[src/rtl/inject_dispatch_if.sv]
// Producer/router-facing bundle for the inject dispatcher: one input stream,
// six router inject ports, a local loopback and a busy flag.
interface inject_dispatch_if #(
    parameter int PayloadWidth = 32,
    parameter int lg_numprocs  = 3
);
    localparam int FlitChildWidth = PayloadWidth + 50 + lg_numprocs;

    logic [FlitChildWidth-1:0] in_flit;
    logic                      in_valid;
    logic                      in_ready;
    logic [5:0]                port_ready;
    logic [FlitChildWidth-1:0] inject_xpos;
    logic [FlitChildWidth-1:0] inject_ypos;
    logic [FlitChildWidth-1:0] inject_zpos;
    logic [FlitChildWidth-1:0] inject_xneg;
    logic [FlitChildWidth-1:0] inject_yneg;
    logic [FlitChildWidth-1:0] inject_zneg;
    logic [FlitChildWidth-1:0] local_out;
    logic                      local_valid;
    logic                      busy;

    // Producer / router side: drives the flit stream and per-port ready
    modport master (
        output in_flit, in_valid, port_ready,
        input  in_ready, inject_xpos, inject_ypos, inject_zpos,
               inject_xneg, inject_yneg, inject_zneg,
               local_out, local_valid, busy
    );

    // Dispatcher side
    modport slave (
        input  in_flit, in_valid, port_ready,
        output in_ready, inject_xpos, inject_ypos, inject_zpos,
               inject_xneg, inject_yneg, inject_zneg,
               local_out, local_valid, busy
    );
endinterface

[src/rtl/inject_dispatch.sv]
// Transmit-side dispatcher: takes one stream of child-tagged flits, picks a
// torus direction by dimension-order routing (X, then Y, then Z, shortest
// way round), and queues each flit in a per-direction FIFO that drains into
// its router inject port. Flits addressed to this node loop back locally.
module inject_dispatch #(
    parameter logic [2:0] cur_x        = 3'd0,
    parameter logic [2:0] cur_y        = 3'd0,
    parameter logic [2:0] cur_z        = 3'd0,
    parameter int         lg_numprocs  = 3,
    parameter int         PayloadWidth = 32,
    parameter int         QDepth       = 4
) (
    input logic              clk,
    input logic              rst,
    inject_dispatch_if.slave bus
);
    localparam int FlitWidth      = PayloadWidth + 50;
    localparam int FlitChildWidth = FlitWidth + lg_numprocs;
    localparam int ValidBitPos    = PayloadWidth + 49;
    localparam int DstXLsb        = PayloadWidth + 40;
    localparam int DstYLsb        = PayloadWidth + 43;
    localparam int DstZLsb        = PayloadWidth + 46;
    localparam int PtrW           = $clog2(QDepth);
    localparam int CntW           = PtrW + 1;

    typedef enum logic [2:0] {
        TgtXpos  = 3'd0,
        TgtYpos  = 3'd1,
        TgtZpos  = 3'd2,
        TgtXneg  = 3'd3,
        TgtYneg  = 3'd4,
        TgtZneg  = 3'd5,
        TgtLocal = 3'd6
    } target_e;

    // A 3-bit modular difference of 1..4 is reached fastest going positive,
    // 5..7 going negative; a tie at 4 goes positive.
    function automatic target_e routeTarget(input logic [FlitChildWidth-1:0] flit);
        logic [2:0] dx;
        logic [2:0] dy;
        logic [2:0] dz;
        target_e    t;
        dx = flit[DstXLsb +: 3] - cur_x;
        dy = flit[DstYLsb +: 3] - cur_y;
        dz = flit[DstZLsb +: 3] - cur_z;
        if (dx != 3'd0) begin
            t = (dx <= 3'd4) ? TgtXpos : TgtXneg;
        end else if (dy != 3'd0) begin
            t = (dy <= 3'd4) ? TgtYpos : TgtYneg;
        end else if (dz != 3'd0) begin
            t = (dz <= 3'd4) ? TgtZpos : TgtZneg;
        end else begin
            t = TgtLocal;
        end
        return t;
    endfunction

    logic                      stageValid_q, stageValid_d;
    logic [FlitChildWidth-1:0] stageFlit_q,  stageFlit_d;
    target_e                   stageTarget_q, stageTarget_d;

    logic [7:0]                fullVec;
    logic [5:0]                pushVec;
    logic [5:0]                nonEmptyVec;
    logic                      stageBlocked;
    logic                      stageAdvance;
    logic                      acceptIn;
    logic                      toLocal;

    logic                      localValid_q;
    logic [FlitChildWidth-1:0] localOut_q;

    // Entries 6 and 7 of the full vector stand for the never-full loopback
    assign fullVec[7:6] = 2'b00;

    // Handshake: the stage frees up whenever its flit can move on this edge
    always_comb begin
        stageBlocked = fullVec[stageTarget_q];
        stageAdvance = stageValid_q && !stageBlocked;
        bus.in_ready = !stageValid_q || !stageBlocked;
        acceptIn     = bus.in_valid && bus.in_ready;
        toLocal      = stageAdvance && (stageTarget_q == TgtLocal);
    end

    // Stage next state: reload on accept (valid bit forced), empty on drain
    always_comb begin
        stageValid_d  = stageValid_q;
        stageFlit_d   = stageFlit_q;
        stageTarget_d = stageTarget_q;
        if (acceptIn) begin
            stageValid_d             = 1'b1;
            stageFlit_d              = bus.in_flit;
            stageFlit_d[ValidBitPos] = 1'b1;
            stageTarget_d            = routeTarget(bus.in_flit);
        end else if (stageAdvance) begin
            stageValid_d = 1'b0;
        end
    end

    // Stage register
    always_ff @(posedge clk or negedge rst) begin
        if (!rst) begin
            stageValid_q  <= 1'b0;
            stageFlit_q   <= '0;
            stageTarget_q <= TgtXpos;
        end else begin
            stageValid_q  <= stageValid_d;
            stageFlit_q   <= stageFlit_d;
            stageTarget_q <= stageTarget_d;
        end
    end

    // Loopback: one registered cycle per local flit, no backpressure
    always_ff @(posedge clk or negedge rst) begin
        if (!rst) begin
            localValid_q <= 1'b0;
            localOut_q   <= '0;
        end else begin
            localValid_q <= toLocal;
            localOut_q   <= toLocal ? stageFlit_q : '0;
        end
    end

    for (genvar p = 0; p < 6; p++) begin : fifoGen
        logic [FlitChildWidth-1:0] memQ [QDepth];
        logic [PtrW-1:0]           wrPtr_q;
        logic [PtrW-1:0]           rdPtr_q;
        logic [CntW-1:0]           count_q;
        logic [FlitChildWidth-1:0] injectFlit_q;
        logic                      popNow;

        assign pushVec[p]     = stageAdvance && (stageTarget_q == 3'(p));
        assign popNow         = (count_q != '0) && bus.port_ready[p];
        assign fullVec[p]     = (count_q == CntW'(QDepth));
        assign nonEmptyVec[p] = (count_q != '0);

        // Storage write; contents need no reset since the count guards them
        always_ff @(posedge clk) begin
            if (pushVec[p]) begin
                memQ[wrPtr_q] <= stageFlit_q;
            end
        end

        // Pointers wrap naturally at the power-of-two depth
        always_ff @(posedge clk or negedge rst) begin
            if (!rst) begin
                wrPtr_q <= '0;
                rdPtr_q <= '0;
                count_q <= '0;
            end else begin
                if (pushVec[p]) begin
                    wrPtr_q <= wrPtr_q + PtrW'(1);
                end
                if (popNow) begin
                    rdPtr_q <= rdPtr_q + PtrW'(1);
                end
                count_q <= count_q + CntW'(pushVec[p]) - CntW'(popNow);
            end
        end

        // Inject register shows a popped flit for exactly one cycle, else zero
        always_ff @(posedge clk or negedge rst) begin
            if (!rst) begin
                injectFlit_q <= '0;
            end else begin
                injectFlit_q <= popNow ? memQ[rdPtr_q] : '0;
            end
        end
    end

    assign bus.inject_xpos = fifoGen[0].injectFlit_q;
    assign bus.inject_ypos = fifoGen[1].injectFlit_q;
    assign bus.inject_zpos = fifoGen[2].injectFlit_q;
    assign bus.inject_xneg = fifoGen[3].injectFlit_q;
    assign bus.inject_yneg = fifoGen[4].injectFlit_q;
    assign bus.inject_zneg = fifoGen[5].injectFlit_q;
    assign bus.local_out   = localOut_q;
    assign bus.local_valid = localValid_q;
    assign bus.busy        = stageValid_q || (|nonEmptyVec);
endmodule
[src/flat_wrapper.sv]
// flat-port wrapper written by rule: the top's interface ports become plain ports
module inject_dispatch_flat 
#(
    parameter logic [2:0] cur_x        = 3'd0,
    parameter logic [2:0] cur_y        = 3'd0,
    parameter logic [2:0] cur_z        = 3'd0,
    parameter int         lg_numprocs  = 3,
    parameter int         PayloadWidth = 32,
    parameter int         QDepth       = 4
)
  (clk, rst, bus_in_flit, bus_in_valid, bus_port_ready, bus_in_ready, bus_inject_xpos, bus_inject_ypos, bus_inject_zpos, bus_inject_xneg, bus_inject_yneg, bus_inject_zneg, bus_local_out, bus_local_valid, bus_busy);
  inject_dispatch_if #(.PayloadWidth(PayloadWidth), .lg_numprocs(lg_numprocs)) bus_i ();
  input logic clk;
  input logic rst;
  input wire logic [$bits(bus_i.in_flit)-1:0] bus_in_flit;
  input wire logic [$bits(bus_i.in_valid)-1:0] bus_in_valid;
  input wire logic [$bits(bus_i.port_ready)-1:0] bus_port_ready;
  output wire logic [$bits(bus_i.in_ready)-1:0] bus_in_ready;
  output wire logic [$bits(bus_i.inject_xpos)-1:0] bus_inject_xpos;
  output wire logic [$bits(bus_i.inject_ypos)-1:0] bus_inject_ypos;
  output wire logic [$bits(bus_i.inject_zpos)-1:0] bus_inject_zpos;
  output wire logic [$bits(bus_i.inject_xneg)-1:0] bus_inject_xneg;
  output wire logic [$bits(bus_i.inject_yneg)-1:0] bus_inject_yneg;
  output wire logic [$bits(bus_i.inject_zneg)-1:0] bus_inject_zneg;
  output wire logic [$bits(bus_i.local_out)-1:0] bus_local_out;
  output wire logic [$bits(bus_i.local_valid)-1:0] bus_local_valid;
  output wire logic [$bits(bus_i.busy)-1:0] bus_busy;
  assign bus_i.in_flit = bus_in_flit;
  assign bus_i.in_valid = bus_in_valid;
  assign bus_i.port_ready = bus_port_ready;
  assign bus_in_ready = bus_i.in_ready;
  assign bus_inject_xpos = bus_i.inject_xpos;
  assign bus_inject_ypos = bus_i.inject_ypos;
  assign bus_inject_zpos = bus_i.inject_zpos;
  assign bus_inject_xneg = bus_i.inject_xneg;
  assign bus_inject_yneg = bus_i.inject_yneg;
  assign bus_inject_zneg = bus_i.inject_zneg;
  assign bus_local_out = bus_i.local_out;
  assign bus_local_valid = bus_i.local_valid;
  assign bus_busy = bus_i.busy;
  inject_dispatch #(.cur_x(cur_x), .cur_y(cur_y), .cur_z(cur_z), .lg_numprocs(lg_numprocs), .PayloadWidth(PayloadWidth), .QDepth(QDepth)) u_core (.clk(clk), .rst(rst), .bus(bus_i));
endmodule
[config.mk]
export PLATFORM = asap7
export DESIGN_NAME = inject_dispatch_flat
export DESIGN_NICKNAME = d
export VERILOG_FILES = /design/src/rtl/inject_dispatch_if.sv /design/src/rtl/inject_dispatch.sv /design/src/flat_wrapper.sv
export SDC_FILE = /design/constraint.sdc
export NUM_CORES = 2
export LEC_CHECK = 0
export BUFFER_PORTS_ARGS = -buffer_cell BUFx4_ASAP7_75t_R
export CORE_MARGIN = 1
export CORE_UTILIZATION = 60
export CORNER = TC
export CTS_BUF_LIST = BUFx4_ASAP7_75t_R BUFx8_ASAP7_75t_R
export CTS_CLUSTER_DIAMETER = 30
export DETAILED_ROUTE_END_ITERATION = 8
export HOLD_SLACK_MARGIN = 3.0
export PLACE_DENSITY = 0.8
export SYNTH_ARGS = -nofsm -noshare
export SYNTH_HDL_FRONTEND = slang
export SYNTH_SLANG_ARGS = --single-unit
[constraint.sdc]
# times in ps, capacitances in fF
create_clock -name clk -period 420 [get_ports clk]
set_input_delay 21 -clock clk [delete_from_list [all_inputs] [get_ports clk]]
set_output_delay 21 -clock clk [all_outputs]
set_load 2 [all_outputs]
Word-level counts from Yosys, hierarchy flattened
Memories as Yosys holds them, arrays and structs flattened.
Cells that the tools add are included.

storage, ports and cells
  RAM bits = 2040
  flip-flop bits (word level) = 727
  logic and storage cells = 135
  memories = 6

operators by class
  reductions and logical operators = 31
  $lt $le $gt $ge = 4
  eq/ne operators = 12
  $add $sub $neg = 24
  mux-type cells = 29

memory list
  memory                  words  bits a word  read ports  clocked after Yosys merged registers in  wr ports  line                    source
  u_core.fifoGen[0].memQ  4      85           1           0                                        1         inject_dispatch.sv:125  logic [FlitChildWidth-1:0] memQ [QDepth];
  u_core.fifoGen[1].memQ  4      85           1           0                                        1         inject_dispatch.sv:125
  u_core.fifoGen[2].memQ  4      85           1           0                                        1         inject_dispatch.sv:125
  u_core.fifoGen[3].memQ  4      85           1           0                                        1         inject_dispatch.sv:125
  u_core.fifoGen[4].memQ  4      85           1           0                                        1         inject_dispatch.sv:125
  u_core.fifoGen[5].memQ  4      85           1           0                                        1         inject_dispatch.sv:125

operator list
  kind                                                                          number
  85-bit two-way mux                                                            7
  3-bit equality test, second input constant                                    9
  3-bit nonzero test                                                            9
  2-bit by 1-bit adder with 2-bit output, second input constant                 12
  3-bit by 1-bit adder with 3-bit output                                        6
  3-bit by 1-bit subtractor with 3-bit output                                   6
  1-bit logical AND                                                             15
  1-bit two-way mux                                                             15
  3-bit two-way mux                                                             5
  3-bit less-or-equal comparator, second input constant                         3
  3-bit by 2-bit equality test with 1-bit output, second input constant         2
  6-bit OR reduction                                                            1
  3-bit by 4-bit less-than comparator with 1-bit output, second input constant  1
  1-bit binary-select mux with 3-bit select                                     1
  3-bit by 1-bit equality test with 1-bit output, second input constant         1
  3-bit zero test                                                               1
  1-bit zero test                                                               2
  1-bit logical OR                                                              2
  2-bit two-way mux                                                             1
  2-bit nonzero test                                                            1

Longest topological paths before layout
  depth after elaboration = 8
  gate-level depth with buffers = 10

Least setup slack after synthesis
No wires, ideal clock.

  path kind = flip-flop to flip-flop
  start = register u_core.stageTarget_q[0]
  end = register u_core.fifoGen[3].count_q[1]
  setup time = 22.9 ps
  path buffers = 3
  required time = 397.1 ps
  stages on the path, launching flop included = 11
  setup slack = 56.9 ps
  period minus slack after synthesis = 363.1 ps
  arrival = 340.2 ps
  path through = DFFASRHQNx1 -> BUFx6f -> AND2x4 -> OA21x2 -> OR4x2 -> BUFx12f -> BUFx4f -> AO21x1 -> AOI21x1 -> FAx1 -> INVx1

on the way
  word-level cells in the longest chain between the ends = 7

ends and longest elaborated chain
  item                                           line                    source
  from (decl)                                    inject_dispatch.sv:60   target_e stageTarget_q, stageTarget_d;
  from (signal assigned)                         inject_dispatch.sv:105  stageTarget_q <= TgtXpos;
  from (signal assigned)                         inject_dispatch.sv:109  stageTarget_q <= stageTarget_d;
  1-bit binary-select mux with 3-bit select      inject_dispatch.sv:78   stageBlocked = fullVec[stageTarget_q];
  1-bit two-way mux (implied by the code)        inject_dispatch.sv:78
  1-bit zero test                                inject_dispatch.sv:79   stageAdvance = stageValid_q && !stageBlocked;
  1-bit logical AND                              inject_dispatch.sv:79
  1-bit logical AND *                            inject_dispatch.sv:132  assign pushVec[p] = stageAdvance && (stageTarget_q == 3'(p));
  3-bit by 1-bit adder with 3-bit output *       inject_dispatch.sv:157  count_q <= count_q + CntW'(pushVec[p]) - CntW'(popNow);
  3-bit by 1-bit subtractor with 3-bit output *  inject_dispatch.sv:157
  to (signal assigned)                           inject_dispatch.sv:157
  to (decl)                                      inject_dispatch.sv:128  logic [CntW-1:0] count_q;

Every way passes the cells marked *; elsewhere a longest branch is shown, timed or not. The select of a mux whose other input is x is not followed.
A chain may end at the register's enable or synchronous reset.

Worst setup path after layout
  start = register u_core.stageValid_q
  end = memory u_core.fifoGen[0].memQ[0][19] (netlist name)

on the way
  word-level cells in the longest chain between the ends = 4

ends and longest elaborated chain
  item                                     line                    source
  from (decl)                              inject_dispatch.sv:58   logic stageValid_q, stageValid_d;
  from (signal assigned)                   inject_dispatch.sv:107  stageValid_q <= stageValid_d;
  1-bit logical AND                        inject_dispatch.sv:79
  1-bit logical AND                        inject_dispatch.sv:132
  1-bit two-way mux                        inject_dispatch.sv:139  if (pushVec[p]) begin
  1-bit two-way mux (implied by the code)  inject_dispatch.sv:140  memQ[wrPtr_q] <= stageFlit_q;
  to (decl)                                inject_dispatch.sv:125

No other way between the ends.

==> impl_metrics.tcl <==
set metrics [dict create \
    finalInstanceArea_um2 2000 \
    crit_type "reg -> reg" \
    yosysSeqAreaShare_pct 48.2 \
    holdWs_ps 25.0 \
    dpl_cell_area_um2 1870 \
    worst_pin_slew_ps 414 \
    routedWlPerCell_um 2.86 \
    max_freq_ghz 2.32 \
    dp_hpwl_mm 28.0 \
    first_pass_iters 4 \
    coreArea_um2 2990 \
    peakVddDrop_v 0.0151 \
    placed_cells 14000 \
    r2r_start "u_core.stageValid_q" \
    cts_root_buf "BUFx8" \
    clk_path_buf_depth 4 \
    path_cells "INVx1 -> AND2x2 -> BUFx10 -> BUFx10 -> AND4x1 -> AOI21x1" \
    synthCells 13000 \
    holdPathEnd "u_core.fifoGen[5].count_q[0]" \
    io_buffers 690 \
    power.leakage_uw 1.69 \
    netlist_area_um2 1810 \
    fin_crit_ps 432 \
    status "finished with violations" \
    startpoint_type "flop" \
    grt_usage_pct 15.7 \
    drv_slew 180 \
    min_path_cells 7 \
    r2r_end "u_core.fifoGen[0].memQ[0][19]" \
    min_period_over_period_pct 103 \
    setup_slack_ps -11.7 \
    drv_cap 0 \
    skew_ps 11.5 \
    grt_pass1_wl_mm 65.1 \
    drt_iter0_markers 3320 \
    yosys_warnings 1 \
    rows 202 \
    syn_avg_cell_area_um2 0.139 \
    critPathMostFrequentCell "BUFx10" \
    die-height_um 56.9 \
    clk_latency_ps 135 \
    area_growth_pct 10.7 \
    endpoint_kind "flop" \
    cts_made_buffers 319 \
    grt_pass1_vias 115000 \
    hp-class "in -> reg" \
    crit_slowest_cell "DFFASRHQNx1" \
    grt_max_degree 175 \
    setup_viol 164 \
    fp.dieArea_um2 3240 \
    final_cells 15300 \
    violations "max-slew violations, negative setup slack" \
    via_per_inst 8.21 \
    cts.clk_slew.worst_paths_ps 16 \
    relSlewSlack_pct -29.4 \
    ys_ff_latch 2767 \
    nFillCells 13700 \
    cts_tree "built" \
    grt-ovfl-total 0 \
    r2r.worst_path.cells 6 \
    chipWidth_um 56.9 \
    yosysUniqueCellTypes 39 \
    reg2reg_slack_ps -12 \
    min_from "bus_port_ready[5]" \
    num_io_pins 692 \
    powerDensity_nw_per_um2 19600 \
    hold_viol_final 0 \
    path_buf_inv 3 \
    slowest_delay_ps 80 \
    ant_nets 0 \
    drc_errors 0 \
    drive_gt1_share_pct 32.2 \
    grt_setup_unrepaired "true" \
    wirelength_mm 43.7 \
    fin_nets 14500 \
    initial_core_util_pct 60.5 \
    htree_levels 5 \
    diodes 0 \
    cts.sinks 2767 \
    crit_family "buffers and inverters" \
    vias 125000 \
    place.gp.congestion 0.573 \
    arrival_ps 552 \
    critPathMaxFanout 114 \
    crit_required_ps 541 \
]
## layer usage
metal	GRT usage (%)	wire length [um]
M2	35.9	14100
M3	32.8	21800
M4	5.04	6530
M5	2.93	1230
M6	0.0417	45
M7	0.0102	9
## cell families (layout without fill, tap and decap cells)
kind of cell,Yosys count,count (layout),share of synthesized area [%]
xor+xnor,49,49,0.435
simple gates,3354,3354,17.4
flops,2767,2767,48.2
fa+ha+maj,6,6,0.0678
buf+inv,3099,4079,10.5
compound gates,3685,3685,23.4
other cells,1,727,0.00242
## final cells by class
type	count	area, um2	share of cell area, %
tie	727	31.8	1.59
multi-input combinational	7094	747	37.3
sequential	2767	870	43.5
timing repair buffer	1826	174	8.69
clock inverter	63	4.88	0.244
tap	608	17.7	0.886
clock buffer	521	82.1	4.10
inverter	1669	73.2	3.66
## worst min-delay path, stage by stage
cell	delay, ps
BUFx2	17
BUFx4	24
BUFx2	18
OA21x2	21
BUFx2	20
XNOR2x2	24
XOR2x2	26
## where the power goes
group          internal [uW]  switching, uW
logic                   7240           9340
registers              13300           2690
clock network           3750           2820
total                  24300          14900
## synth_stat cells
cell type / count / area share [%]
OA21x2: 695 / 3.9
INVx2: 3 / 0.0097
BUFx4f: 24 / 0.15
NOR2x1: 99 / 0.48
OAI21x1: 4 / 0.026
AND2x2: 523 / 2.5
BUFx6f: 122 / 0.98
BUFx2: 1123 / 4.5
AO32x1: 1 / 0.0065
OA211x2: 1022 / 6.6
NAND3x2: 4 / 0.065
AND3x1: 25 / 0.12
DFFHQNx1: 2040 / 33
OR2x2: 5 / 0.024
BUFx12f: 3 / 0.044
XOR2x2: 3 / 0.027
BUFx3: 158 / 0.76
INVx1: 1666 / 4.0
NAND3x1: 3 / 0.027
OA22x2: 2 / 0.016
OAI22x1: 84 / 0.68
AOI21x1: 1868 / 12
AND2x4: 2 / 0.016
NAND2x1: 1295 / 6.3
OR4x2: 1 / 0.0065
XNOR2x2: 46 / 0.41
AOI221x1: 1 / 0.011
OR3x1: 9 / 0.044
AO211x2: 2 / 0.026
AND5x1: 1 / 0.0065
AO221x1: 1 / 0.0081
FAx1: 6 / 0.068
NOR3x1: 1 / 0.0089
OR4x1: 20 / 0.11
TIEHIx1: 1 / 0.0024
AND4x1: 1366 / 7.7
AOI211x1: 2 / 0.019
DFFASRHQNx1: 727 / 15
AO21x1: 3 / 0.015
## per-stage QoR
step / setup TNS (ps) / util [%] / power [uW] / worst slack, ps
after floorplan: 0 / - / 29800 / 56.9
after global placement: 0 / 62.4 / 31900 / 17.0
after detailed placement: 0 / 62.4 / 32300 / 20.0
after CTS: -10.2 / 66.9 / 38900 / -10.2
after global routing: -12.0 / 66.9 / 40200 / -12.0
final: -878 / 66.9 / 39100 / -11.7
## sequential cells by signal, summed over array words and instances, names as in the netlist
signal / cells
u_core.stageFlit_q: 85
u_core.bus.inject_zpos: 85
u_core.bus.inject_zneg: 85
u_core.fifoGen.count_q: 18
u_core.fifoGen.memQ: 2040
u_core.bus.inject_xneg: 85
u_core.fifoGen.rdPtr_q: 12
u_core.bus.inject_xpos: 85
u_core.stageValid_q: 1
u_core.bus.local_out: 85
u_core.fifoGen.wrPtr_q: 12
u_core.bus.local_valid: 1
u_core.stageTarget_q: 3
u_core.bus.inject_ypos: 85
u_core.bus.inject_yneg: 85
## worst max-delay path by stage
stage	cells after the start	slack (ps)	endpoint	start
after floorplan	10	57	u_core.fifoGen[3].count_q[1]	u_core.stageTarget_q[0]
after detailed placement	8	20	u_core.fifoGen[3].count_q[1]	u_core.stageTarget_q[0]
after CTS	8	-10	bus_in_ready	u_core.stageTarget_q[0]
final	6	-12	u_core.fifoGen[0].memQ[0][19]	u_core.stageValid_q
after global routing	8	-12	bus_in_ready	u_core.stageTarget_q[1]
after global placement	8	17	u_core.fifoGen[3].count_q[1]	u_core.stageTarget_q[0]
## cell usage in the layout (no fill, tap or decap), drive strengths merged
cell,n
INV,1730
AND3,25
OAI21,4
XOR2,3
AO211,2
AOI21,1868
OA211,1022
BUF,2347
AOI211,2
OR2,5
NOR2,99
FA,6
AO221,1
AND5,1
DFFASRHQN,727
AOI221,1
TIEHI,727
AND2,525
NAND2,1295
OA21,695
AO21,3
NOR3,1
CKINVDC,2
OR3,9
OA22,2
OR4,21
AND4,1366
AO32,1
DFFHQN,2040
OAI22,84
XNOR2,46
NAND3,7
## repair_timing
| action | 4_1_cts | 5_1_grt |
|---|---|---|
| pin swaps | 3 | 2 |
| hold endpoints to repair | 1129 | 0 |
| setup buffers | 11 | 2 |
| hold buffers | 634 | 0 |
| cloned | 0 | 0 |
| endpoints found under the setup margin | 1 | 9 |
No activity file was read; power rests on OpenSTA's default activity.
